This run uses the IHP SG13G2 PDK with a modified .lib file. The gates' delay, capacitance and power values were changed, so the results differ from those of the original IHP SG13G2. The other PDK files (.lef, .gds, wire RC) are unchanged.

`src/rtl/icache_refill_if.sv`:
```
// icache_refill_if
// Bundles the miss handshake, memory fill bus and array write ports of the
// instruction-cache refill controller.
//   master : the refill controller (consumes miss/flush/fill, drives arrays)
//   slave  : the surrounding pipeline, memory and cache arrays
// Signals:
//   i_miss_valid/tag/set/status  miss request and the set's status word
//   i_flush                      invalidate-all request
//   i_mem_data/i_mem_data_valid  fill beats from memory
//   o_miss_ready, o_stall        pipeline handshake and halt
//   o_mem_addr/o_mem_req_valid   line request to memory
//   o_da_w_*, o_ta_w_*, o_sa_w_* data, tag and status array write ports
//   o_refill_done/o_refill_way   completion pulse and chosen way
interface icache_refill_if #(
    parameter int TAG_BITS_WIDTH    = 8,
    parameter int SET_BITS_WIDTH    = 4,
    parameter int NUM_BLOCKS        = 4,
    parameter int WORD_WIDTH        = 20,
    parameter int MEM_IF_DATA_WIDTH = 128,
    parameter int MEM_IF_ADDR_WIDTH = 16
);
    localparam int WAY_W    = $clog2(NUM_BLOCKS);
    localparam int STATUS_W = 2 * NUM_BLOCKS;
    localparam int LINE_W   = 4 * WORD_WIDTH;

    logic                                 i_miss_valid;
    logic [TAG_BITS_WIDTH-1:0]            i_miss_tag;
    logic [SET_BITS_WIDTH-1:0]            i_miss_set;
    logic [STATUS_W-1:0]                  i_miss_status;
    logic                                 i_flush;
    logic [MEM_IF_DATA_WIDTH-1:0]         i_mem_data;
    logic                                 i_mem_data_valid;

    logic                                 o_miss_ready;
    logic                                 o_stall;
    logic [MEM_IF_ADDR_WIDTH-1:0]         o_mem_addr;
    logic                                 o_mem_req_valid;
    logic [SET_BITS_WIDTH+1:0]            o_da_w_addr;
    logic [LINE_W-1:0]                    o_da_w_data;
    logic [NUM_BLOCKS-1:0]                o_da_w_mask;
    logic                                 o_da_w_valid;
    logic [SET_BITS_WIDTH-1:0]            o_ta_w_addr;
    logic [NUM_BLOCKS*TAG_BITS_WIDTH-1:0] o_ta_w_data;
    logic [NUM_BLOCKS-1:0]                o_ta_w_wmask;
    logic                                 o_ta_w_valid;
    logic [SET_BITS_WIDTH-1:0]            o_sa_w_addr;
    logic [STATUS_W-1:0]                  o_sa_w_data;
    logic [STATUS_W-1:0]                  o_sa_w_wmask;
    logic                                 o_sa_w_valid;
    logic                                 o_refill_done;
    logic [WAY_W-1:0]                     o_refill_way;

    modport master (
        input  i_miss_valid, i_miss_tag, i_miss_set, i_miss_status, i_flush,
               i_mem_data, i_mem_data_valid,
        output o_miss_ready, o_stall, o_mem_addr, o_mem_req_valid,
               o_da_w_addr, o_da_w_data, o_da_w_mask, o_da_w_valid,
               o_ta_w_addr, o_ta_w_data, o_ta_w_wmask, o_ta_w_valid,
               o_sa_w_addr, o_sa_w_data, o_sa_w_wmask, o_sa_w_valid,
               o_refill_done, o_refill_way
    );

    modport slave (
        output i_miss_valid, i_miss_tag, i_miss_set, i_miss_status, i_flush,
               i_mem_data, i_mem_data_valid,
        input  o_miss_ready, o_stall, o_mem_addr, o_mem_req_valid,
               o_da_w_addr, o_da_w_data, o_da_w_mask, o_da_w_valid,
               o_ta_w_addr, o_ta_w_data, o_ta_w_wmask, o_ta_w_valid,
               o_sa_w_addr, o_sa_w_data, o_sa_w_wmask, o_sa_w_valid,
               o_refill_done, o_refill_way
    );
endinterface

```
`src/rtl/icache_refill_controller.sv`:
```
// icache_refill_controller
// Miss-handling sequencer for the instruction cache. On a miss it picks a
// victim way from the set's valid/used bits, requests the line from memory,
// writes the four fill beats into the data array, then commits the tag and
// the updated status word. On a flush request it clears all status words.
// The pipeline is stalled for the whole of either operation.
// Ports:
//   clk  - clock
//   srst - synchronous active-high reset, aborts any operation in progress
//   bus  - icache_refill_if master modport (miss/flush/fill in, arrays out)
module icache_refill_controller #(
    parameter int TAG_BITS_WIDTH    = 8,
    parameter int SET_BITS_WIDTH    = 4,
    parameter int NUM_BLOCKS        = 4,
    parameter int WORD_WIDTH        = 20,
    parameter int MEM_IF_DATA_WIDTH = 128,
    parameter int MEM_IF_ADDR_WIDTH = 16
) (
    input logic             clk,
    input logic             srst,
    icache_refill_if.master bus
);
    localparam int WAY_W    = $clog2(NUM_BLOCKS);
    localparam int STATUS_W = 2 * NUM_BLOCKS;
    localparam int LINE_W   = 4 * WORD_WIDTH;
    localparam int OFFSET_W = MEM_IF_ADDR_WIDTH - TAG_BITS_WIDTH - SET_BITS_WIDTH;

    typedef enum logic [2:0] {
        IDLE,
        REQ,
        FILL,
        COMMIT,
        DONE,
        FLUSH
    } state_t;

    state_t                    state;
    logic [TAG_BITS_WIDTH-1:0] tag_q;
    logic [SET_BITS_WIDTH-1:0] set_q;
    logic [WAY_W-1:0]          way_q;
    logic [STATUS_W-1:0]       status_q;
    // Beat index during a fill (low two bits), set index during a flush.
    logic [SET_BITS_WIDTH-1:0] count_q;

    logic [WAY_W-1:0]          victim;
    logic [STATUS_W-1:0]       new_status;
    logic [NUM_BLOCKS-1:0]     way_onehot;
    // Only the low four words of a memory beat carry instructions.
    logic                      unused_mem_bits;

    // Prefer an empty way, then one not recently used, otherwise way 0.
    function automatic logic [WAY_W-1:0] pick_victim(input logic [STATUS_W-1:0] s);
        logic             found;
        logic [WAY_W-1:0] way;
        found = 1'b0;
        way   = '0;
        for (int w = 0; w < NUM_BLOCKS; w++) begin
            if (!found && !s[2*w]) begin
                way   = WAY_W'(w);
                found = 1'b1;
            end
        end
        for (int w = 0; w < NUM_BLOCKS; w++) begin
            if (!found && !s[2*w+1]) begin
                way   = WAY_W'(w);
                found = 1'b1;
            end
        end
        return way;
    endfunction

    // Mark the victim valid and used; once every way is marked used, age the
    // other ways so the pseudo-LRU keeps distinguishing them.
    function automatic logic [STATUS_W-1:0] update_status(input logic [STATUS_W-1:0] s,
                                                          input logic [WAY_W-1:0]    way);
        logic [STATUS_W-1:0] n;
        logic                all_used;
        n                   = s;
        n[2*int'(way)]      = 1'b1;
        n[2*int'(way)+1]    = 1'b1;
        all_used            = 1'b1;
        for (int w = 0; w < NUM_BLOCKS; w++) begin
            all_used = all_used & n[2*w+1];
        end
        if (all_used) begin
            for (int w = 0; w < NUM_BLOCKS; w++) begin
                if (WAY_W'(w) != way) begin
                    n[2*w+1] = 1'b0;
                end
            end
        end
        return n;
    endfunction

    assign victim          = pick_victim(bus.i_miss_status);
    assign new_status      = update_status(bus.i_miss_status, victim);
    assign way_onehot      = NUM_BLOCKS'(1) << way_q;
    assign unused_mem_bits = ^bus.i_mem_data[MEM_IF_DATA_WIDTH-1:LINE_W];

    // Sequencer: every output is a register; strobes default low each cycle
    // and are raised only in the cycle their state calls for.
    always_ff @(posedge clk) begin
        if (srst) begin
            state               <= IDLE;
            tag_q               <= '0;
            set_q               <= '0;
            way_q               <= '0;
            status_q            <= '0;
            count_q             <= '0;
            bus.o_miss_ready    <= 1'b0;
            bus.o_stall         <= 1'b0;
            bus.o_mem_addr      <= '0;
            bus.o_mem_req_valid <= 1'b0;
            bus.o_da_w_addr     <= '0;
            bus.o_da_w_data     <= '0;
            bus.o_da_w_mask     <= '0;
            bus.o_da_w_valid    <= 1'b0;
            bus.o_ta_w_addr     <= '0;
            bus.o_ta_w_data     <= '0;
            bus.o_ta_w_wmask    <= '0;
            bus.o_ta_w_valid    <= 1'b0;
            bus.o_sa_w_addr     <= '0;
            bus.o_sa_w_data     <= '0;
            bus.o_sa_w_wmask    <= '0;
            bus.o_sa_w_valid    <= 1'b0;
            bus.o_refill_done   <= 1'b0;
            bus.o_refill_way    <= '0;
        end else begin
            bus.o_mem_req_valid <= 1'b0;
            bus.o_da_w_valid    <= 1'b0;
            bus.o_ta_w_valid    <= 1'b0;
            bus.o_sa_w_valid    <= 1'b0;
            bus.o_refill_done   <= 1'b0;

            case (state)
                IDLE: begin
                    if (bus.i_flush) begin
                        // First clear is issued on entry so the sixteen
                        // writes fill the sixteen FLUSH cycles exactly.
                        state            <= FLUSH;
                        count_q          <= '0;
                        bus.o_sa_w_valid <= 1'b1;
                        bus.o_sa_w_addr  <= '0;
                        bus.o_sa_w_data  <= '0;
                        bus.o_sa_w_wmask <= '1;
                        bus.o_miss_ready <= 1'b0;
                        bus.o_stall      <= 1'b1;
                    end else if (bus.i_miss_valid) begin
                        state               <= REQ;
                        tag_q               <= bus.i_miss_tag;
                        set_q               <= bus.i_miss_set;
                        way_q               <= victim;
                        status_q            <= new_status;
                        bus.o_mem_req_valid <= 1'b1;
                        bus.o_mem_addr      <= {bus.i_miss_tag, bus.i_miss_set, {OFFSET_W{1'b0}}};
                        bus.o_miss_ready    <= 1'b0;
                        bus.o_stall         <= 1'b1;
                    end else begin
                        bus.o_miss_ready <= 1'b1;
                        bus.o_stall      <= 1'b0;
                    end
                end
                REQ: begin
                    state   <= FILL;
                    count_q <= '0;
                end
                FILL: begin
                    if (bus.i_mem_data_valid) begin
                        bus.o_da_w_valid <= 1'b1;
                        bus.o_da_w_addr  <= {set_q, count_q[1:0]};
                        bus.o_da_w_data  <= bus.i_mem_data[LINE_W-1:0];
                        bus.o_da_w_mask  <= way_onehot;
                        count_q          <= count_q + 1'b1;
                        if (count_q[1:0] == 2'd3) begin
                            // Tag and status commit alongside the last data write.
                            state            <= COMMIT;
                            bus.o_ta_w_valid <= 1'b1;
                            bus.o_ta_w_addr  <= set_q;
                            bus.o_ta_w_data  <= {NUM_BLOCKS{tag_q}};
                            bus.o_ta_w_wmask <= way_onehot;
                            bus.o_sa_w_valid <= 1'b1;
                            bus.o_sa_w_addr  <= set_q;
                            bus.o_sa_w_data  <= status_q;
                            bus.o_sa_w_wmask <= '1;
                        end
                    end
                end
                COMMIT: begin
                    state             <= DONE;
                    bus.o_refill_done <= 1'b1;
                    bus.o_refill_way  <= way_q;
                end
                DONE: begin
                    state            <= IDLE;
                    bus.o_miss_ready <= 1'b1;
                    bus.o_stall      <= 1'b0;
                end
                FLUSH: begin
                    if (count_q == '1) begin
                        state            <= IDLE;
                        bus.o_miss_ready <= 1'b1;
                        bus.o_stall      <= 1'b0;
                    end else begin
                        count_q          <= count_q + 1'b1;
                        bus.o_sa_w_valid <= 1'b1;
                        bus.o_sa_w_addr  <= count_q + 1'b1;
                        bus.o_sa_w_data  <= '0;
                        bus.o_sa_w_wmask <= '1;
                    end
                end
                default: state <= IDLE;
            endcase
        end
    end
endmodule

```
`src/flat_wrapper.sv`:
```
// flat-port wrapper written by rule: the top's interface ports become plain ports
module icache_refill_controller_flat 
#(
    parameter int TAG_BITS_WIDTH    = 8,
    parameter int SET_BITS_WIDTH    = 4,
    parameter int NUM_BLOCKS        = 4,
    parameter int WORD_WIDTH        = 20,
    parameter int MEM_IF_DATA_WIDTH = 128,
    parameter int MEM_IF_ADDR_WIDTH = 16
)
  (clk, srst, bus_i_miss_valid, bus_i_miss_tag, bus_i_miss_set, bus_i_miss_status, bus_i_flush, bus_i_mem_data, bus_i_mem_data_valid, bus_o_miss_ready, bus_o_stall, bus_o_mem_addr, bus_o_mem_req_valid, bus_o_da_w_addr, bus_o_da_w_data, bus_o_da_w_mask, bus_o_da_w_valid, bus_o_ta_w_addr, bus_o_ta_w_data, bus_o_ta_w_wmask, bus_o_ta_w_valid, bus_o_sa_w_addr, bus_o_sa_w_data, bus_o_sa_w_wmask, bus_o_sa_w_valid, bus_o_refill_done, bus_o_refill_way);
  icache_refill_if #(.TAG_BITS_WIDTH(TAG_BITS_WIDTH), .SET_BITS_WIDTH(SET_BITS_WIDTH), .NUM_BLOCKS(NUM_BLOCKS), .WORD_WIDTH(WORD_WIDTH), .MEM_IF_DATA_WIDTH(MEM_IF_DATA_WIDTH), .MEM_IF_ADDR_WIDTH(MEM_IF_ADDR_WIDTH)) bus_i ();
  input logic clk;
  input logic srst;
  input wire logic [$bits(bus_i.i_miss_valid)-1:0] bus_i_miss_valid;
  input wire logic [$bits(bus_i.i_miss_tag)-1:0] bus_i_miss_tag;
  input wire logic [$bits(bus_i.i_miss_set)-1:0] bus_i_miss_set;
  input wire logic [$bits(bus_i.i_miss_status)-1:0] bus_i_miss_status;
  input wire logic [$bits(bus_i.i_flush)-1:0] bus_i_flush;
  input wire logic [$bits(bus_i.i_mem_data)-1:0] bus_i_mem_data;
  input wire logic [$bits(bus_i.i_mem_data_valid)-1:0] bus_i_mem_data_valid;
  output wire logic [$bits(bus_i.o_miss_ready)-1:0] bus_o_miss_ready;
  output wire logic [$bits(bus_i.o_stall)-1:0] bus_o_stall;
  output wire logic [$bits(bus_i.o_mem_addr)-1:0] bus_o_mem_addr;
  output wire logic [$bits(bus_i.o_mem_req_valid)-1:0] bus_o_mem_req_valid;
  output wire logic [$bits(bus_i.o_da_w_addr)-1:0] bus_o_da_w_addr;
  output wire logic [$bits(bus_i.o_da_w_data)-1:0] bus_o_da_w_data;
  output wire logic [$bits(bus_i.o_da_w_mask)-1:0] bus_o_da_w_mask;
  output wire logic [$bits(bus_i.o_da_w_valid)-1:0] bus_o_da_w_valid;
  output wire logic [$bits(bus_i.o_ta_w_addr)-1:0] bus_o_ta_w_addr;
  output wire logic [$bits(bus_i.o_ta_w_data)-1:0] bus_o_ta_w_data;
  output wire logic [$bits(bus_i.o_ta_w_wmask)-1:0] bus_o_ta_w_wmask;
  output wire logic [$bits(bus_i.o_ta_w_valid)-1:0] bus_o_ta_w_valid;
  output wire logic [$bits(bus_i.o_sa_w_addr)-1:0] bus_o_sa_w_addr;
  output wire logic [$bits(bus_i.o_sa_w_data)-1:0] bus_o_sa_w_data;
  output wire logic [$bits(bus_i.o_sa_w_wmask)-1:0] bus_o_sa_w_wmask;
  output wire logic [$bits(bus_i.o_sa_w_valid)-1:0] bus_o_sa_w_valid;
  output wire logic [$bits(bus_i.o_refill_done)-1:0] bus_o_refill_done;
  output wire logic [$bits(bus_i.o_refill_way)-1:0] bus_o_refill_way;
  assign bus_i.i_miss_valid = bus_i_miss_valid;
  assign bus_i.i_miss_tag = bus_i_miss_tag;
  assign bus_i.i_miss_set = bus_i_miss_set;
  assign bus_i.i_miss_status = bus_i_miss_status;
  assign bus_i.i_flush = bus_i_flush;
  assign bus_i.i_mem_data = bus_i_mem_data;
  assign bus_i.i_mem_data_valid = bus_i_mem_data_valid;
  assign bus_o_miss_ready = bus_i.o_miss_ready;
  assign bus_o_stall = bus_i.o_stall;
  assign bus_o_mem_addr = bus_i.o_mem_addr;
  assign bus_o_mem_req_valid = bus_i.o_mem_req_valid;
  assign bus_o_da_w_addr = bus_i.o_da_w_addr;
  assign bus_o_da_w_data = bus_i.o_da_w_data;
  assign bus_o_da_w_mask = bus_i.o_da_w_mask;
  assign bus_o_da_w_valid = bus_i.o_da_w_valid;
  assign bus_o_ta_w_addr = bus_i.o_ta_w_addr;
  assign bus_o_ta_w_data = bus_i.o_ta_w_data;
  assign bus_o_ta_w_wmask = bus_i.o_ta_w_wmask;
  assign bus_o_ta_w_valid = bus_i.o_ta_w_valid;
  assign bus_o_sa_w_addr = bus_i.o_sa_w_addr;
  assign bus_o_sa_w_data = bus_i.o_sa_w_data;
  assign bus_o_sa_w_wmask = bus_i.o_sa_w_wmask;
  assign bus_o_sa_w_valid = bus_i.o_sa_w_valid;
  assign bus_o_refill_done = bus_i.o_refill_done;
  assign bus_o_refill_way = bus_i.o_refill_way;
  icache_refill_controller #(.TAG_BITS_WIDTH(TAG_BITS_WIDTH), .SET_BITS_WIDTH(SET_BITS_WIDTH), .NUM_BLOCKS(NUM_BLOCKS), .WORD_WIDTH(WORD_WIDTH), .MEM_IF_DATA_WIDTH(MEM_IF_DATA_WIDTH), .MEM_IF_ADDR_WIDTH(MEM_IF_ADDR_WIDTH)) u_core (.clk(clk), .srst(srst), .bus(bus_i));
endmodule
```
`config.mk`:
```
export PLATFORM = ihp-sg13g2
export DESIGN_NAME = icache_refill_controller_flat
export DESIGN_NICKNAME = d
export VERILOG_FILES = /design/src/rtl/icache_refill_if.sv /design/src/rtl/icache_refill_controller.sv /design/src/flat_wrapper.sv
export SDC_FILE = /design/constraint.sdc
export NUM_CORES = 1
export LEC_CHECK = 0
export ABC_AREA = 1
export BUFFER_PORTS_ARGS = -buffer_cell sg13g2_buf_2
export CORE_ASPECT_RATIO = 0.75
export CORE_MARGIN = 20
export CORE_UTILIZATION = 53
export DETAILED_ROUTE_END_ITERATION = 10
export LIB_FILES = /design/modified/sg13g2_stdcell_typ_1p20V_25C.lib
export MAX_ROUTING_LAYER = Metal4
export PLACE_DENSITY = 0.88
export SYNTH_ARGS = -nofsm -noshare
export SYNTH_HDL_FRONTEND = slang
export SYNTH_SLANG_ARGS = --single-unit
```
`constraint.sdc`:
```
create_clock -name clk -period 1.75 [get_ports clk]
set_input_delay 0.175 -clock clk [delete_from_list [all_inputs] [get_ports clk]]
set_output_delay 0.175 -clock clk [all_outputs]
set_load 0.03 [all_outputs]
```
`ihp-sg13g2_excerpts/config.mk`:
```
# From ihp-sg13g2/config.mk (excerpt)
# The design's config.mk overrides what is set with ?=.
export DONT_USE_CELLS += \
sg13g2_lgcp_1 \
sg13g2_sighold \
sg13g2_slgcp_1 \
sg13g2_dfrbp_2
export CORE_MARGIN ?= 17.5
export PLACE_DENSITY ?= 0.65
export MIN_ROUTING_LAYER    ?= Metal2
export MAX_ROUTING_LAYER    ?= Metal5
```
`ihp-sg13g2_excerpts/tech.lef`:
```
# From ihp-sg13g2/lef/sg13g2_tech.lef (excerpt)
LAYER Metal2
  TYPE ROUTING ;
  DIRECTION VERTICAL ;
  PITCH 0.48 ;
  WIDTH 0.20 ;
END Metal2
LAYER Metal3
  TYPE ROUTING ;
  DIRECTION HORIZONTAL ;
  PITCH 0.42 ;
  WIDTH 0.20 ;
END Metal3
LAYER Metal4
  TYPE ROUTING ;
  DIRECTION VERTICAL ;
  PITCH 0.48 ;
  WIDTH 0.20 ;
END Metal4
LAYER Metal5
  TYPE ROUTING ;
  DIRECTION HORIZONTAL ;
  PITCH 0.42 ;
  WIDTH 0.20 ;
END Metal5
# From ihp-sg13g2/lef/sg13g2_stdcell.lef (excerpt)
SITE CoreSite
  CLASS CORE ;
  SIZE 0.48 BY 3.78 ;
END CoreSite
```
`ihp-sg13g2_excerpts/setRC.tcl`:
```
# From ihp-sg13g2/setRC.tcl (excerpt)
# Resistance in kohm and capacitance in pF, per um of wire. Final timing uses extracted values instead.
set_layer_rc -layer Metal2 -resistance 2.53519E-03 -capacitance 1.69121E-04
set_layer_rc -layer Metal3 -resistance 1.54329E-03 -capacitance 1.82832E-04
set_layer_rc -layer Metal4 -resistance 6.31424E-04 -capacitance 1.66454E-04
set_layer_rc -layer Metal5 -resistance 6.84051E-04 -capacitance 8.57431E-05
set_wire_rc -signal -resistance 2.07259E-03 -capacitance 1.73072E-04
set_wire_rc -clock -resistance 2.48603E-03 -capacitance 1.44812E-04
```
`ihp-sg13g2_excerpts/modified/cells.lib`:
```
/* modified .lib (not the original values) */
/* An excerpt, not the whole library; the values are the modified ones that the flow read. It holds,
   for a selection of cell families, the type with the most total area after synthesis of run 1. It
   also covers part of the worst setup path after synthesis of run 1. Some of that path's arcs have
   their delay table, with only the index points near the path's slews and loads. Further tables are
   examples, with their first few index points only. Other cells, attributes and tables are omitted.
   */
/* /design/modified/sg13g2_stdcell_typ_1p20V_25C.lib (modified) */
library (sg13g2_stdcell_typ_1p20V_25C) {
  delay_model : table_lookup;
  capacitive_load_unit (1,pf);
  leakage_power_unit : "1pW";
  time_unit : "1ns";
  voltage_unit : "1V";
  nom_voltage : 1.2;
  power_lut_template (POWER_7x7ds1) {
    variable_1 : input_transition_time;
    variable_2 : total_output_net_capacitance;
  }
  lu_table_template (TIMING_DELAY_7x7ds1) {
    variable_1 : input_net_transition;
    variable_2 : total_output_net_capacitance;
  }
  power_lut_template (passive_POWER_7x1ds1) {
    variable_1 : input_transition_time;
  }
  cell (sg13g2_a21oi_1) {
    area : 9.072;
    cell_leakage_power : 78.9891;
    pin (Y) {
      direction : "output";
      function : "!((A1*A2)+B1)";
      max_capacitance : 0.3;
      timing () {
        related_pin : "A2";
        timing_sense : negative_unate;
        timing_type : combinational;
        cell_fall (TIMING_DELAY_7x7ds1) {
          index_1 ("0.0186, 0.0966, 0.174");
          index_2 ("0.001, 0.0234");
          values ( \
            "0.0336693, 0.106447", \
            "0.0558444, 0.135199", \
            "0.070421, 0.160101" \
          );
        }
      }
      internal_power () {
        related_pin : "B1";
        rise_power (POWER_7x7ds1) {
          index_1 ("0.0186, 0.0966");
          index_2 ("0.001, 0.0234");
          values ( \
            "0.00165358, 0.00198351", \
            "0.00160976, 0.00180001" \
          );
        }
      }
    }
    pin (A1) {
      direction : "input";
      capacitance : 0.00271253;
    }
    pin (A2) {
      direction : "input";
      capacitance : 0.00274454;
    }
    pin (B1) {
      direction : "input";
      capacitance : 0.00259046;
    }
  }
  cell (sg13g2_and2_1) {
    area : 9.072;
    cell_leakage_power : 85.3182;
    pin (X) {
      direction : "output";
      function : "(A*B)";
      max_capacitance : 0.3;
      timing () {
        related_pin : "A";
        timing_sense : positive_unate;
        timing_type : combinational;
        cell_rise (TIMING_DELAY_7x7ds1) {
          index_1 ("0.0186, 0.0966, 0.174");
          index_2 ("0.001, 0.0234, 0.039");
          values ( \
            "0.0457453, 0.0932066, 0.123362", \
            "0.0679562, 0.116089, 0.146192", \
            "0.0825316, 0.131235, 0.161493" \
          );
        }
      }
    }
    pin (A) {
      direction : "input";
      capacitance : 0.00269511;
    }
    pin (B) {
      direction : "input";
      capacitance : 0.00268829;
    }
  }
  cell (sg13g2_buf_4) {
    area : 14.5152;
    pin (X) {
      direction : "output";
      function : "A";
      max_capacitance : 1.2;
      timing () {
        related_pin : "A";
        timing_sense : positive_unate;
        timing_type : combinational;
        cell_rise (TIMING_DELAY_7x7ds1) {
          index_1 ("0.0186, 0.0966");
          index_2 ("0.001, 0.0936, 0.156");
          values ( \
            "0.0822007, 0.169908, 0.220973", \
            "0.130572, 0.219651, 0.270451" \
          );
        }
      }
    }
    pin (A) {
      direction : "input";
      capacitance : 0.00336896;
    }
  }
  cell (sg13g2_buf_8) {
    area : 23.5872;
    cell_leakage_power : 374.053;
    pin (X) {
      direction : "output";
      function : "A";
      max_capacitance : 2.4;
      timing () {
        related_pin : "A";
        timing_sense : positive_unate;
        timing_type : combinational;
        cell_rise (TIMING_DELAY_7x7ds1) {
          index_1 ("0.0186, 0.0966");
          index_2 ("0.001, 0.1872");
          values ( \
            "0.0648097, 0.149305", \
            "0.108667, 0.194526" \
          );
        }
      }
    }
    pin (A) {
      direction : "input";
      capacitance : 0.00779486;
    }
  }
  cell (sg13g2_dfrbpq_1) {
    area : 48.9888;
    cell_leakage_power : 377.782;
    pin (Q) {
      direction : "output";
      function : "IQ";
      max_capacitance : 0.3;
      timing () {
        related_pin : "CLK";
        timing_sense : non_unate;
        timing_type : rising_edge;
        cell_fall (TIMING_DELAY_7x7ds1) {
          index_1 ("0.0186, 0.0966");
          index_2 ("0.001, 0.0234, 0.039");
          values ( \
            "0.149656, 0.202844, 0.236419", \
            "0.186137, 0.239447, 0.273155" \
          );
        }
      }
    }
    pin (CLK) {
      direction : "input";
      capacitance : 0.00213265;
      internal_power () {
        rise_power (passive_POWER_7x1ds1) {
          index_1 ("0.0186, 0.0966, 0.174");
          values ( \
            "0.0082851, 0.00799537, 0.00801517" \
          );
        }
      }
    }
    pin (D) {
      direction : "input";
      capacitance : 0.00109311;
    }
    pin (RESET_B) {
      direction : "input";
      capacitance : 0.00391673;
    }
    ff (IQ,IQN) {
      clear : "RESET_B'";
      clocked_on : "CLK";
      next_state : "D";
    }
  }
  cell (sg13g2_inv_1) {
    area : 5.4432;
    cell_leakage_power : 39.692;
    pin (Y) {
      direction : "output";
      function : "!(A)";
      max_capacitance : 0.3;
      timing () {
        related_pin : "A";
        timing_sense : negative_unate;
        timing_type : combinational;
        cell_rise (TIMING_DELAY_7x7ds1) {
          index_1 ("0.0186, 0.0966, 0.174");
          index_2 ("0.001, 0.0234, 0.039");
          values ( \
            "0.0146009, 0.0602768, 0.0909773", \
            "0.0282817, 0.0904391, 0.122363", \
            "0.0351161, 0.114331, 0.149978" \
          );
        }
      }
    }
    pin (A) {
      direction : "input";
      capacitance : 0.00272408;
    }
  }
  cell (sg13g2_nand2_1) {
    area : 7.2576;
    cell_leakage_power : 33.3107;
    pin (Y) {
      direction : "output";
      function : "!(A*B)";
      max_capacitance : 0.3;
    }
    pin (A) {
      direction : "input";
      capacitance : 0.00314566;
    }
    pin (B) {
      direction : "input";
      capacitance : 0.00324615;
    }
  }
  cell (sg13g2_nand2_2) {
    area : 10.8864;
    pin (Y) {
      direction : "output";
      function : "!(A*B)";
      max_capacitance : 0.6;
      timing () {
        related_pin : "A";
        timing_sense : negative_unate;
        timing_type : combinational;
        cell_fall (TIMING_DELAY_7x7ds1) {
          index_1 ("0.0186, 0.0966, 0.174");
          index_2 ("0.001, 0.0468");
          values ( \
            "0.0235951, 0.109214", \
            "0.0413646, 0.144402", \
            "0.0513905, 0.174967" \
          );
        }
      }
    }
    pin (A) {
      direction : "input";
      capacitance : 0.00609487;
    }
    pin (B) {
      direction : "input";
      capacitance : 0.00622731;
    }
  }
  cell (sg13g2_nor2_1) {
    area : 7.2576;
    cell_leakage_power : 34.8279;
    pin (Y) {
      direction : "output";
      function : "!(A+B)";
      max_capacitance : 0.3;
    }
    pin (A) {
      direction : "input";
      capacitance : 0.00328393;
    }
    pin (B) {
      direction : "input";
      capacitance : 0.00315258;
    }
  }
  cell (sg13g2_nor2_2) {
    area : 10.8864;
    pin (Y) {
      direction : "output";
      function : "!(A+B)";
      max_capacitance : 0.3;
      timing () {
        related_pin : "A";
        timing_sense : negative_unate;
        timing_type : combinational;
        cell_rise (TIMING_DELAY_7x7ds1) {
          index_1 ("0.0186, 0.0966");
          index_2 ("0.001, 0.0234");
          values ( \
            "0.0338794, 0.0913346", \
            "0.0539462, 0.117732" \
          );
        }
      }
    }
    pin (A) {
      direction : "input";
      capacitance : 0.00626759;
    }
    pin (B) {
      direction : "input";
      capacitance : 0.00605267;
    }
  }
  cell (sg13g2_nor2b_2) {
    area : 12.7008;
    pin (Y) {
      direction : "output";
      function : "!(A+!B_N)";
      max_capacitance : 0.6;
      timing () {
        related_pin : "A";
        timing_sense : negative_unate;
        timing_type : combinational;
        cell_rise (TIMING_DELAY_7x7ds1) {
          index_1 ("0.0186, 0.0966");
          index_2 ("0.001, 0.0468");
          values ( \
            "0.0264208, 0.143549", \
            "0.0441226, 0.173929" \
          );
        }
      }
    }
    pin (A) {
      direction : "input";
      capacitance : 0.00612538;
    }
    pin (B_N) {
      direction : "input";
      capacitance : 0.00289491;
    }
  }
  cell (sg13g2_o21ai_1) {
    area : 9.072;
    cell_leakage_power : 93.7136;
    pin (Y) {
      direction : "output";
      function : "!((A1+A2)*B1)";
      max_capacitance : 0.3;
      timing () {
        related_pin : "A1";
        timing_sense : negative_unate;
        timing_type : combinational;
        cell_rise (TIMING_DELAY_7x7ds1) {
          index_1 ("0.0186, 0.0966");
          index_2 ("0.001, 0.0234");
          values ( \
            "0.0421101, 0.140885", \
            "0.0600694, 0.1613" \
          );
        }
      }
      internal_power () {
        related_pin : "B1";
        rise_power (POWER_7x7ds1) {
          index_1 ("0.0186, 0.0966");
          index_2 ("0.001, 0.0234");
          values ( \
            "0.00110473, 0.00143974", \
            "0.00100468, 0.00128577" \
          );
        }
      }
    }
    pin (A1) {
      direction : "input";
      capacitance : 0.00273096;
    }
    pin (A2) {
      direction : "input";
      capacitance : 0.00270589;
    }
    pin (B1) {
      direction : "input";
      capacitance : 0.0025998;
    }
  }
  cell (sg13g2_tiehi) {
    area : 7.2576;
    cell_leakage_power : 25.5491;
    pin (L_HI) {
      direction : "output";
      function : "1";
    }
  }
  cell (sg13g2_xor2_1) {
    area : 14.5152;
    cell_leakage_power : 70.2305;
    pin (X) {
      direction : "output";
      function : "(A^B)";
      max_capacitance : 0.3;
      timing () {
        related_pin : "A";
        timing_sense : non_unate;
        timing_type : combinational;
        cell_rise (TIMING_DELAY_7x7ds1) {
          index_1 ("0.0186, 0.0966");
          index_2 ("0.001, 0.0234, 0.039");
          values ( \
            "0.0510918, 0.16588, 0.244499", \
            "0.0759855, 0.194677, 0.273551" \
          );
        }
      }
    }
    pin (A) {
      direction : "input";
      capacitance : 0.00430895;
    }
    pin (B) {
      direction : "input";
      capacitance : 0.00385171;
    }
  }
}
```
The following results are with the modified .lib, not the original.
# [After elaboration in Yosys (flattened, before gate mapping)]
# Index checks and enable logic that the tools add are counted.
[classes] mul=0 eq_ne=16 n_lt_le_gt_ge=4 add_sub_neg=2 reduce_logical=36 muxes=64 div=0 shift=1 bitwise=8
[op_table] cell="$mux 8" n=8
[op_table] cell="$pmux 8 s3" n=2
[op_table] cell="$ge 32x1->1 const B" n=1
[op_table] cell="$lt 32x5->1 const B" n=1
[op_table] cell="$mux 1" n=30
[op_table] cell="$mux 4" n=5
[op_table] cell="$pmux 4 s4" n=1
[op_table] cell="$mux 3" n=5
[op_table] cell="$pmux 3 s5" n=1
[op_table] cell="$logic_not 1->1" n=13
[op_table] cell="$mux 2" n=6
[op_table] cell="$pmux 4 s3" n=1
[op_table] cell="$logic_and 1x1->1" n=9
[op_table] cell="$pmux 1 s3" n=3
[op_table] cell="$or 8x7->8" n=1
[op_table] cell="$or 8x8->8" n=1
[op_table] cell="$reduce_and 4->1" n=2
[op_table] cell="$eq 3x2->1 const B" n=2
[op_table] cell="$eq 3x3->1 const B" n=2
[op_table] cell="$ne 2x2->1 const B" n=3
[op_table] cell="$reduce_and 3->1" n=2
[op_table] cell="$reduce_bool 3->1" n=2
[op_table] cell="$reduce_and 5->1" n=1
[op_table] cell="$add 3x1->4 const B" n=1
[op_table] cell="21 further kinds" n=28
[word_totals] romBits=0 latchBits=0 in_bits=153 register_bits=200 out_inout_bits=175 mem_bits_rw=0 word_cells=155 mem_count=0

# [Longest topological paths before layout]
# Gate-level depths: netlist of run 1.
[depth] ltp_word=31 ltp_mapped=10 depth_no_buf=10

# [Worst setup path after synthesis of run 1]
# No wires, ideal clock.
[synth_path] path_kind="reg-to-reg" start="register u_core.state[2]" end="register u_core.bus.o_da_w_data[10] (netlist name)" path_stages_with_launch=8 path_slack_ns=0.853 synth_period_minus_slack_ns=0.897 t_required_ns=1.634 path_buffers=3 setup_time_ns=0.116 arrival_time_ns=0.782 cell_sequence="dfrbpq_1 > nor2_2 > nand2_2 > nor2b_2 > buf_8 > buf_8 > buf_4 > a21oi_1"
[synth_between] elab_chain_len=2
[synth_rtl] item="start: declaration" line="icache_refill_controller.sv:37" source="state_t state;"
[synth_rtl] item="start signal: assignment" line="icache_refill_controller.sv:104" source="state <= IDLE;"
[synth_rtl] item="start signal: assignment" line="icache_refill_controller.sv:140" source="state <= FLUSH;"
[synth_rtl] item="start signal: assignment" line="icache_refill_controller.sv:149" source="state <= REQ;"
[synth_rtl] item="$eq 3x2->1" line="icache_refill_controller.sv:135" source="case (state)"
[synth_rtl] item="$reduce_and 2->1 (no line)"
# No other way between the ends.
# A chain may end at the register's enable or synchronous reset.

# [Worst setup path in the final report of run 1]
[layout_path] start="register u_core.state[2]" end="register u_core.bus.o_da_w_data[17] (netlist name)"
[layout_between] elab_chain_len=2
[layout_rtl] item="$eq 3x2->1" line="icache_refill_controller.sv:135"
[layout_rtl] item="$reduce_and 2->1 (no line)"
# No other way between the ends.

# [Use of the excerpt's cells after synthesis of run 1]
[synth_cells_by_type] cell_type="dfrbpq_1" n=157 area_um2=7691.2
[synth_cells_by_type] cell_type="o21ai_1" n=161 area_um2=1460.6
[synth_cells_by_type] cell_type="a21oi_1" n=133 area_um2=1206.6
[synth_cells_by_type] cell_type="inv_1" n=127 area_um2=691.3
[synth_cells_by_type] cell_type="buf_8" n=13 area_um2=306.6
[synth_cells_by_type] cell_type="nand2_1" n=32 area_um2=232.2
[synth_cells_by_type] cell_type="nor2_1" n=19 area_um2=137.9
[synth_cells_by_type] cell_type="buf_4" n=5 area_um2=72.6
[synth_cells_by_type] cell_type="nor2_2" n=6 area_um2=65.3
[synth_cells_by_type] cell_type="and2_1" n=4 area_um2=36.3
[synth_cells_by_type] cell_type="xor2_1" n=2 area_um2=29.0
[synth_cells_by_type] cell_type="nor2b_2" n=2 area_um2=25.4
[synth_cells_by_type] cell_type="nand2_2" n=2 area_um2=21.8
[synth_cells_by_type] cell_type="tiehi" n=1 area_um2=7.3
[synth_cells_by_type] cell_type="types not in the excerpt (13)" n=101 area_um2=876.2
[synth_cells_by_type] cell_type="total" n=765 area_um2=12860.4

# [Worst setup path after synthesis of run 1, arc by arc]
# No wires, ideal clock.
[synth_path_start] path_kind="reg-to-reg" launch_clk_at_ns=0.0000
[synth_path_arcs] cell_type="dfrbpq_1" pins="CLK->Q" edges="rise->fall" input_transition_ns=0.0000 fanout=5 output_load_pF=0.0215 arc_delay_ns=0.1896
[synth_path_arcs] cell_type="nor2_2" pins="A->Y" edges="fall->rise" input_transition_ns=0.0711 fanout=3 output_load_pF=0.0119 arc_delay_ns=0.0775
[synth_path_arcs] cell_type="nand2_2" pins="A->Y" edges="rise->fall" input_transition_ns=0.0636 fanout=7 output_load_pF=0.0254 arc_delay_ns=0.0849
[synth_path_arcs] cell_type="nor2b_2" pins="A->Y" edges="fall->rise" input_transition_ns=0.0776 fanout=1 output_load_pF=0.0079 arc_delay_ns=0.0590
[synth_path_arcs] cell_type="buf_8" pins="A->X" edges="rise->rise" input_transition_ns=0.0523 fanout=3 output_load_pF=0.0213 arc_delay_ns=0.0931
[synth_path_arcs] cell_type="buf_8" pins="A->X" edges="rise->rise" input_transition_ns=0.0298 fanout=10 output_load_pF=0.0704 arc_delay_ns=0.1027
[synth_path_arcs] cell_type="buf_4" pins="A->X" edges="rise->rise" input_transition_ns=0.0561 fanout=10 output_load_pF=0.0279 arc_delay_ns=0.1311
[synth_path_arcs] cell_type="a21oi_1" pins="A2->Y" edges="rise->fall" input_transition_ns=0.0532 fanout=1 output_load_pF=0.0011 arc_delay_ns=0.0439
[synth_capture] arrival_time_ns=0.7818 t_required_ns=1.6343 path_slack_ns=0.8525

The following results are with the modified .lib, not the original.
==> flow_summary_export.csv, run 1 <==
group,metric,value,unit
status,status,"finished, violations left",
status,violations,"fanout limit",
floorplanning,rows,34,
finish,antenna_cells,0,
finish,layout.nets,1497,
placed_design,gp_congestion,0.7568,
clock_tree,clockBufferDepth,3,
global_route,antenna_found_initial,0,
timing,grt_setup_unrepaired,"no",
run,cap_violations,0,
floorplanning,start_util,55.74,%
timing,finalCritPeriodShare,76.12,%
placed_design,dp_hpwl,24960,um
clock_tree,postCtsSetupBuffers,0,
synth,synth_top_flop_cell,"dfrbpq_1",
clock_tree,numCtsBuffers,49,
floorplanning,die_w,219.9,um
drt,avgRoutedWirePerCell,30.11,um
power,internal-power,0.006213,W
timing,drv_fanout,1,
finish,fill_cells,724,
global_route,grt_usage,19.01,%
timing,skew,0.01112,ns
synth,yosys-top-cells-area,"dfrbpq_1 (60%), o21ai_1 (11%), a21oi_1 (9.4%)",
drt,drc,0,
min_path,holdCritPathClass,"input pin to register",
timing,tightest_slew,0.2352,ns
worst_setup_path,end_kind,"register",
synth,avgSynthCellArea,16.81,um2
finish,drive_gt1_share,25.87,%
global_route,grt-ovfl-total,0,
global_route,grt_pass1_vias,7533,
power,combPwrFrac,19.3,%
global_route,grt_max_degree,17,
synth,ys_types,27,
synth,yosys.area.top_type,"dfrbpq_1",
clock_tree,root_buffer,"buf_8",
floorplanning,core_area,23070,um2
timing,drv_slew,0,
global_route,grt_first_pass_wirelength,59130,um
worst_setup_path,crit_arrival,1.62,ns
synth,synth.cells.most_frequent,"o21ai_1 (161), dfrbpq_1 (157), a21oi_1 (133), inv_1 (127), buf_1 (38)",
power,ir_drop,0.008153,V
timing,finalCriticalPeriod,1.332,ns
synth,synth.most_common_cell,"o21ai_1",
placed_design,portBuffers,275,
timing,setup_viol,0,
floorplanning,n_tap_cell,0,
clock_tree,cts.sinks,157,
drt,final_antenna_net_count,0,
clock_tree,cts_tree,"done",
drt,first_pass_iters,4,
drt,via_per_inst,5.663,
clock_tree,htreeDepth,5,
timing,relSlewSlack,90.62,%
power,p_leak,235.5,nW
worst_setup_path,r2r_slack,0.42,ns
timing,tns,0,ns
synth,yosysSeqAreaShare,59.81,%
drt,vias,7617,
placed_design,dpl_cell_area,16150,um2
power,switchingPower,0.002553,W
drt,drt-initial-drc-count,534,
floorplanning,die_area,38460,um2
synth,synth_area,12860,um2
finish,fin_area,19370,um2
synth,ys_ff_latch,157,
power,swShare,29.13,%
power,power_frac_seq,49.3,%
clock_tree,path_clk_slew,0.03,ns
clock_tree,cts_resized,0,
synth,synth_warnings,1,
finish,syn_to_final_growth,50.59,%
worst_setup_path,required,2.04,ns
clock_tree,clkLatencyLatePin,0.42,ns
drt,totalWireLength,40500,um
worst_setup_path,cp_max_fo,7,
floorplanning,die_y,174.9,um
worst_setup_path,critPathKind,"register to register",
synth,synth_top_area_share,59.81,%
synth,synth_cells,765,
timing,finalHoldViolations,0,
floorplanning,io_pins,328,
power,clkPwrFrac,31.4,%
timing,fmax,750.7,MHz
worst_setup_path,cp-start-kind,"register",
finish,post-route-util,83.94,%
power,power.density,452.6,nW/um2
## worst max-delay path, stage by stage (launching register included)
cell      delay (ns)
dfrbpq_1        0.22
nor2_2          0.09
nand2_2         0.11
nor2b_2         0.15
buf_1           0.24
buf_1           0.23
o21ai_1         0.07
a21oi_1         0.09
## final cells by class
| class | instances | area, um2 | area share (%) |
|---|---|---|---|
| clock buffer | 52 | 1531 | 7.907 |
| tie | 161 | 1168 | 6.033 |
| inverter | 133 | 745.7 | 3.850 |
| multi-input combinational | 391 | 3518 | 18.17 |
| sequential | 157 | 7691 | 39.71 |
| timing repair buffer | 451 | 4712 | 24.33 |
## worst paths after layout
path                                                from                                       to  cells after the start
hold / removal                               bus_i_flush             u_core.state[2]$_SDFFE_PP0P_                      5
setup reg to reg            u_core.state[2]$_SDFFE_PP0P_  u_core.bus.o_da_w_data[17]$_SDFFE_PP0P_                      7
hold reg to reg   u_core.bus.o_da_w_mask[0]$_SDFFE_PP0P_   u_core.bus.o_da_w_mask[0]$_SDFFE_PP0P_                      2
setup / recovery            u_core.state[2]$_SDFFE_PP0P_  u_core.bus.o_da_w_data[17]$_SDFFE_PP0P_                      7
## metrics by stage
stage	total power, W	hold WS, ns	setup WS (ns)	cells
CTS	0.008621	0.01744	0.4500	1345
detailed placement	0.005821	0.2440	0.4527	1190
global placement	0.005750	0.2412	0.5037	1190
floorplan	0.005324	0.2467	0.8525	924
global route	0.009092	0.01854	0.3119	1345
finish	0.008766	0.03203	0.4178	1345
## repair_timing
action / CTS / global route
hold buffers: 103 / 0
endpoints found under the hold margin: 102 / 0
setup endpoints to repair: 0 / 0
## layer usage
| layer | track usage [%] | vias to the layer above | wire length, um | part of all wire (%) |
|---|---|---|---|---|
| Metal1 | - | 3589 | - | - |
| Metal2 | 35.24 | 3582 | 20640 | 51 |
| Metal3 | 19.26 | 446 | 16460 | 41 |
| Metal4 | 2.445 | 0 | 3400 | 8.4 |
| Metal5 | - | - | 0 | 0 |
## cells by family (layout without fill, tap and decap cells)
group	count (synthesis)	in the layout	synth area share, %
AOI/OAI and AO/OA	299	299	21.19
xor gates and xnor gates	3	3	0.3386
buffers and inverters	215	636	12.73
DFF	157	157	59.81
other	2	161	0.1129
and+or+nand+nor	89	89	5.827
## power groups by stage
stage	combinational, W	clock (W)	sequential (W)
global placement	0.00144	0	0.00431
detailed placement	0.00149	0	0.00433
floorplan	0.000680	0	0.00464
CTS	0.00161	0.00272	0.00430
global route	0.00183	0.00291	0.00435
finish	0.00169	0.00275	0.00432
## layout by cell type, fill, tap and decap left out, types with 2 or more instances in the layout
cell,synthesis,final
inv_1,127,127
buf_8,13,33
buf_2,26,281
a21o_1,2,2
nand2_2,2,2
nor2_2,6,6
dlygate4sd3_1,0,103
nand2_1,32,32
nand3_1,17,17
nor2_1,19,19
nor2b_2,2,2
o21ai_1,161,161
tiehi,1,157
dfrbpq_1,157,157
a21oi_1,133,133
a22oi_1,3,3
nor2b_1,4,4
xor2_1,2,2
buf_1,38,70
and2_1,4,4
inv_2,3,3
buf_16,0,16
tielo,1,4
inv_4,3,3
## state kept, by name (all words and copies together), names as in the netlist, 3 cells and up
signal,cells
u_core.bus.o_sa_w_addr,4
u_core.bus.o_ta_w_addr,4
u_core.state,3
u_core.bus.o_da_w_addr,6
u_core.tag_q,7
u_core.bus.o_sa_w_data,8
u_core.set_q,3
u_core.status_q,8
u_core.bus.o_ta_w_wmask,4
u_core.bus.o_ta_w_data,8
u_core.bus.o_da_w_mask,4
u_core.count_q,4
u_core.bus.o_da_w_data,80
(Power assumes the default switching activity.)
==> inputs of run 2 (changes only) <==
--- a/config.mk
+++ b/config.mk
@@ -9,11 +9,11 @@
 export BUFFER_PORTS_ARGS = -buffer_cell sg13g2_buf_2
 export CORE_ASPECT_RATIO = 0.75
 export CORE_MARGIN = 20
-export CORE_UTILIZATION = 53
+export CORE_UTILIZATION = 49
 export DETAILED_ROUTE_END_ITERATION = 10
 export LIB_FILES = /design/modified/sg13g2_stdcell_typ_1p20V_25C.lib
 export MAX_ROUTING_LAYER = Metal4
-export PLACE_DENSITY = 0.88
+export PLACE_DENSITY = 0.82
 export SYNTH_ARGS = -nofsm -noshare
 export SYNTH_HDL_FRONTEND = slang
 export SYNTH_SLANG_ARGS = --single-unit
==> constraint.sdc (replaced) <==
create_clock -name clk -period 1.38 [get_ports clk]
set_input_delay 0.138 -clock clk [delete_from_list [all_inputs] [get_ports clk]]
set_output_delay 0.138 -clock clk [all_outputs]
set_load 0.03 [all_outputs]
The following results are with the modified .lib, not the original.
==> run 2 against run 1 <==
Net effect:
- the run still ends with fanout limit unresolved
- clock skew decreased by 0.0050 ns
- design area increased by 1.1%
- die area increased by 6.5%
- combinational power increased by 27%
- clock-buffer cell count unchanged
- core utilization decreased by 6.9 points
- first-iteration DRC count decreased by 15%
- critical endpoint is now u_core.status_q[3]$_SDFFE_PP0P_
- highest routed layer unchanged
==> flow_summary_export.csv, run 2 (synthesis results as in run 1) <==
group,metric,value,unit
worst_setup_path,reg2regPathDepth,6,
worst_setup_path,cp_max_fo,4,
finish,largest_reg_flops,80,
power,switchingPower,0.003139,W
timing,finalCriticalPeriod,1.346,ns
global_route,grt_pass1_vias,7255,
timing,drv_slew,0,
power,internal-power,0.007912,W
min_path,whs_path_depth,4,
timing,finalHoldViolations,0,
timing,finalCritPeriodShare,97.56,%
drt,metal3_length,15940,um
clock_tree,cts.sinks,157,
floorplanning,core_area,25410,um2
floorplanning,n_tap_cell,0,
global_route,antenna_found_initial,0,
timing,setup_viol,0,
finish,layout.nets,1506,
timing,tns,0,ns
power,p_leak,289.0,nW
worst_setup_path,required,1.68,ns
worst_setup_path,end_kind,"register",
finish,fin_area,19580,um2
placed_design,portBuffers,275,
timing,drv_fanout,1,
finish,syn_to_final_growth,52.26,%
global_route,grt_usage,15.93,%
status,violations,"fanout limit",
finish,drive_gt1_share,26.44,%
finish,stdcell_count,1354,
power,power_frac_seq,49.5,%
power,swShare,28.41,%
clock_tree,cts_tree,"done",
worst_setup_path,crit_arrival,1.65,ns
finish,fill_cells,997,
timing,fmax,742.7,MHz
floorplanning,die_w,227.1,um
clock_tree,clkLatencyLatePin,0.42,ns
power,combPwrFrac,19.4,%
clock_tree,htreeDepth,5,
finish,final_common_cell,"buf_2",
timing,relSlewSlack,90.19,%
floorplanning,start_util,50.61,%
floorplanning,io_pins,328,
floorplanning,die_area,40940,um2
clock_tree,root_buffer,"buf_8",
floorplanning,die_y,180.3,um
global_route,grt-ovfl-total,0,
drt,wl_metal2,19050,um
clock_tree,path_clk_slew,0.03,ns
worst_setup_path,critPathKind,"input pin to register",
timing,tightest_slew,0.2461,ns
finish,top_register,"u_core.bus.o_da_w_data",
power,ir_drop,0.01148,V
run,cap_violations,0,
status,status,"finished, violations left",
clock_tree,clockBufferDepth,3,
power,clkPwrFrac,31.1,%
global_route,grt_first_pass_wirelength,53880,um
power,power.density,564.4,nW/um2
drt,dr_wl_metal4,1677,um
placed_design,dp_hpwl,25330,um
global_route,grt_max_degree,17,
clock_tree,numCtsBuffers,49,
placed_design,dpl_cell_area,16320,um2
placed_design,placed_cells,1197,
drt,drt-initial-drc-count,452,
finish,final_cell_mix,"buf_2 (280), o21ai_1 (161), dfrbpq_1 (157), tiehi (157), a21oi_1 (133)",
drt,final_antenna_net_count,0,
min_path,holdCritPathClass,"input pin to register",
floorplanning,rows,36,
drt,via_per_inst,5.286,
finish,post-route-util,77.06,%
placed_design,gp_congestion,0.7755,
drt,vias,7157,
timing,whs,0.03507,ns
drt,avgRoutedWirePerCell,27.08,um
drt,drc,0,
drt,totalWireLength,36670,um
worst_setup_path,cp-start-kind,"input pin",
finish,antenna_cells,0,
timing,skew,0.006113,ns
drt,first_pass_iters,5,
-- run 2: cell types whose count changed in the layout (fill, tap and decap cells not counted), sizes merged --
cell         before  now
buf             400  405
dlygate4sd2       0    3
dlygate4sd3     103  104
-- run 2: power groups by stage --
stage | logic (W) | registers [W] | clock network [W]
after floorplan | 0.000863 | 0.00589 | 0
after global placement | 0.00188 | 0.00547 | 0
after detailed placement | 0.00193 | 0.00550 | 0
after CTS | 0.00208 | 0.00546 | 0.00346
after global routing | 0.00233 | 0.00551 | 0.00368
final | 0.00214 | 0.00547 | 0.00344
-- run 2: final timing paths --
kind	end	slack, ns	startpoint
max	u_core.status_q[3]$_SDFFE_PP0P_	0.03	bus_i_miss_status[4]
min	u_core.bus.o_da_w_valid$_SDFF_PP0_	0.04	bus_i_mem_data_valid
max reg2reg	u_core.bus.o_da_w_data[40]$_SDFFE_PP0P_	0.10	u_core.state[2]$_SDFFE_PP0P_
min reg2reg	u_core.bus.o_sa_w_addr[1]$_SDFFE_PP0P_	0.25	u_core.bus.o_sa_w_addr[1]$_SDFFE_PP0P_
-- run 2: area by class of cell --
type | count | area, um2 | area share (%)
sequential | 157 | 7691 | 39.28
tie | 161 | 1168 | 5.967
timing repair buffer | 460 | 4912 | 25.08
clock buffer | 52 | 1531 | 7.821
multi-input combinational | 391 | 3533 | 18.04
inverter | 133 | 745.7 | 3.808
-- run 2: timing repair --
action,4_1_cts,5_1_grt
hold buffers,107,0
endpoints found under the hold margin,106,0
gates resized for setup,0,7
endpoints found under the setup margin,0,1
setup buffers,0,2
-- run 2: critical path: stages --
cell	delay [ns]
dlygate4sd3_1	0.41
buf_2	0.11
inv_1	0.04
o21ai_1	0.05
inv_1	0.02
o21ai_1	0.06
buf_1	0.09
o21ai_1	0.06
o21ai_1	0.03
inv_1	0.03
nand2_2	0.06
o21ai_1	0.05
dlygate4sd3_1	0.43
a21oi_1	0.05
-- run 2: through the flow --
| stage | power, W | setup WS, ns |
|---|---|---|
| after floorplan | 0.006752 | 0.4825 |
| after global placement | 0.007354 | 0.2452 |
| after detailed placement | 0.007428 | 0.1918 |
| after CTS | 0.01100 | 0.006788 |
| after global routing | 0.01151 | -0.005608 |
| final | 0.01105 | 0.03365 |
-- run 2: per-layer routing --
| layer | up-vias | global-route usage, % | share of wire [%] |
|---|---|---|---|
| Metal5 | - | - | 0 |
| Metal4 | 0 | 0.5632 | 4.6 |
| Metal3 | 273 | 17.68 | 43 |
| Metal2 | 3288 | 29.06 | 52 |
| Metal1 | 3596 | - | - |
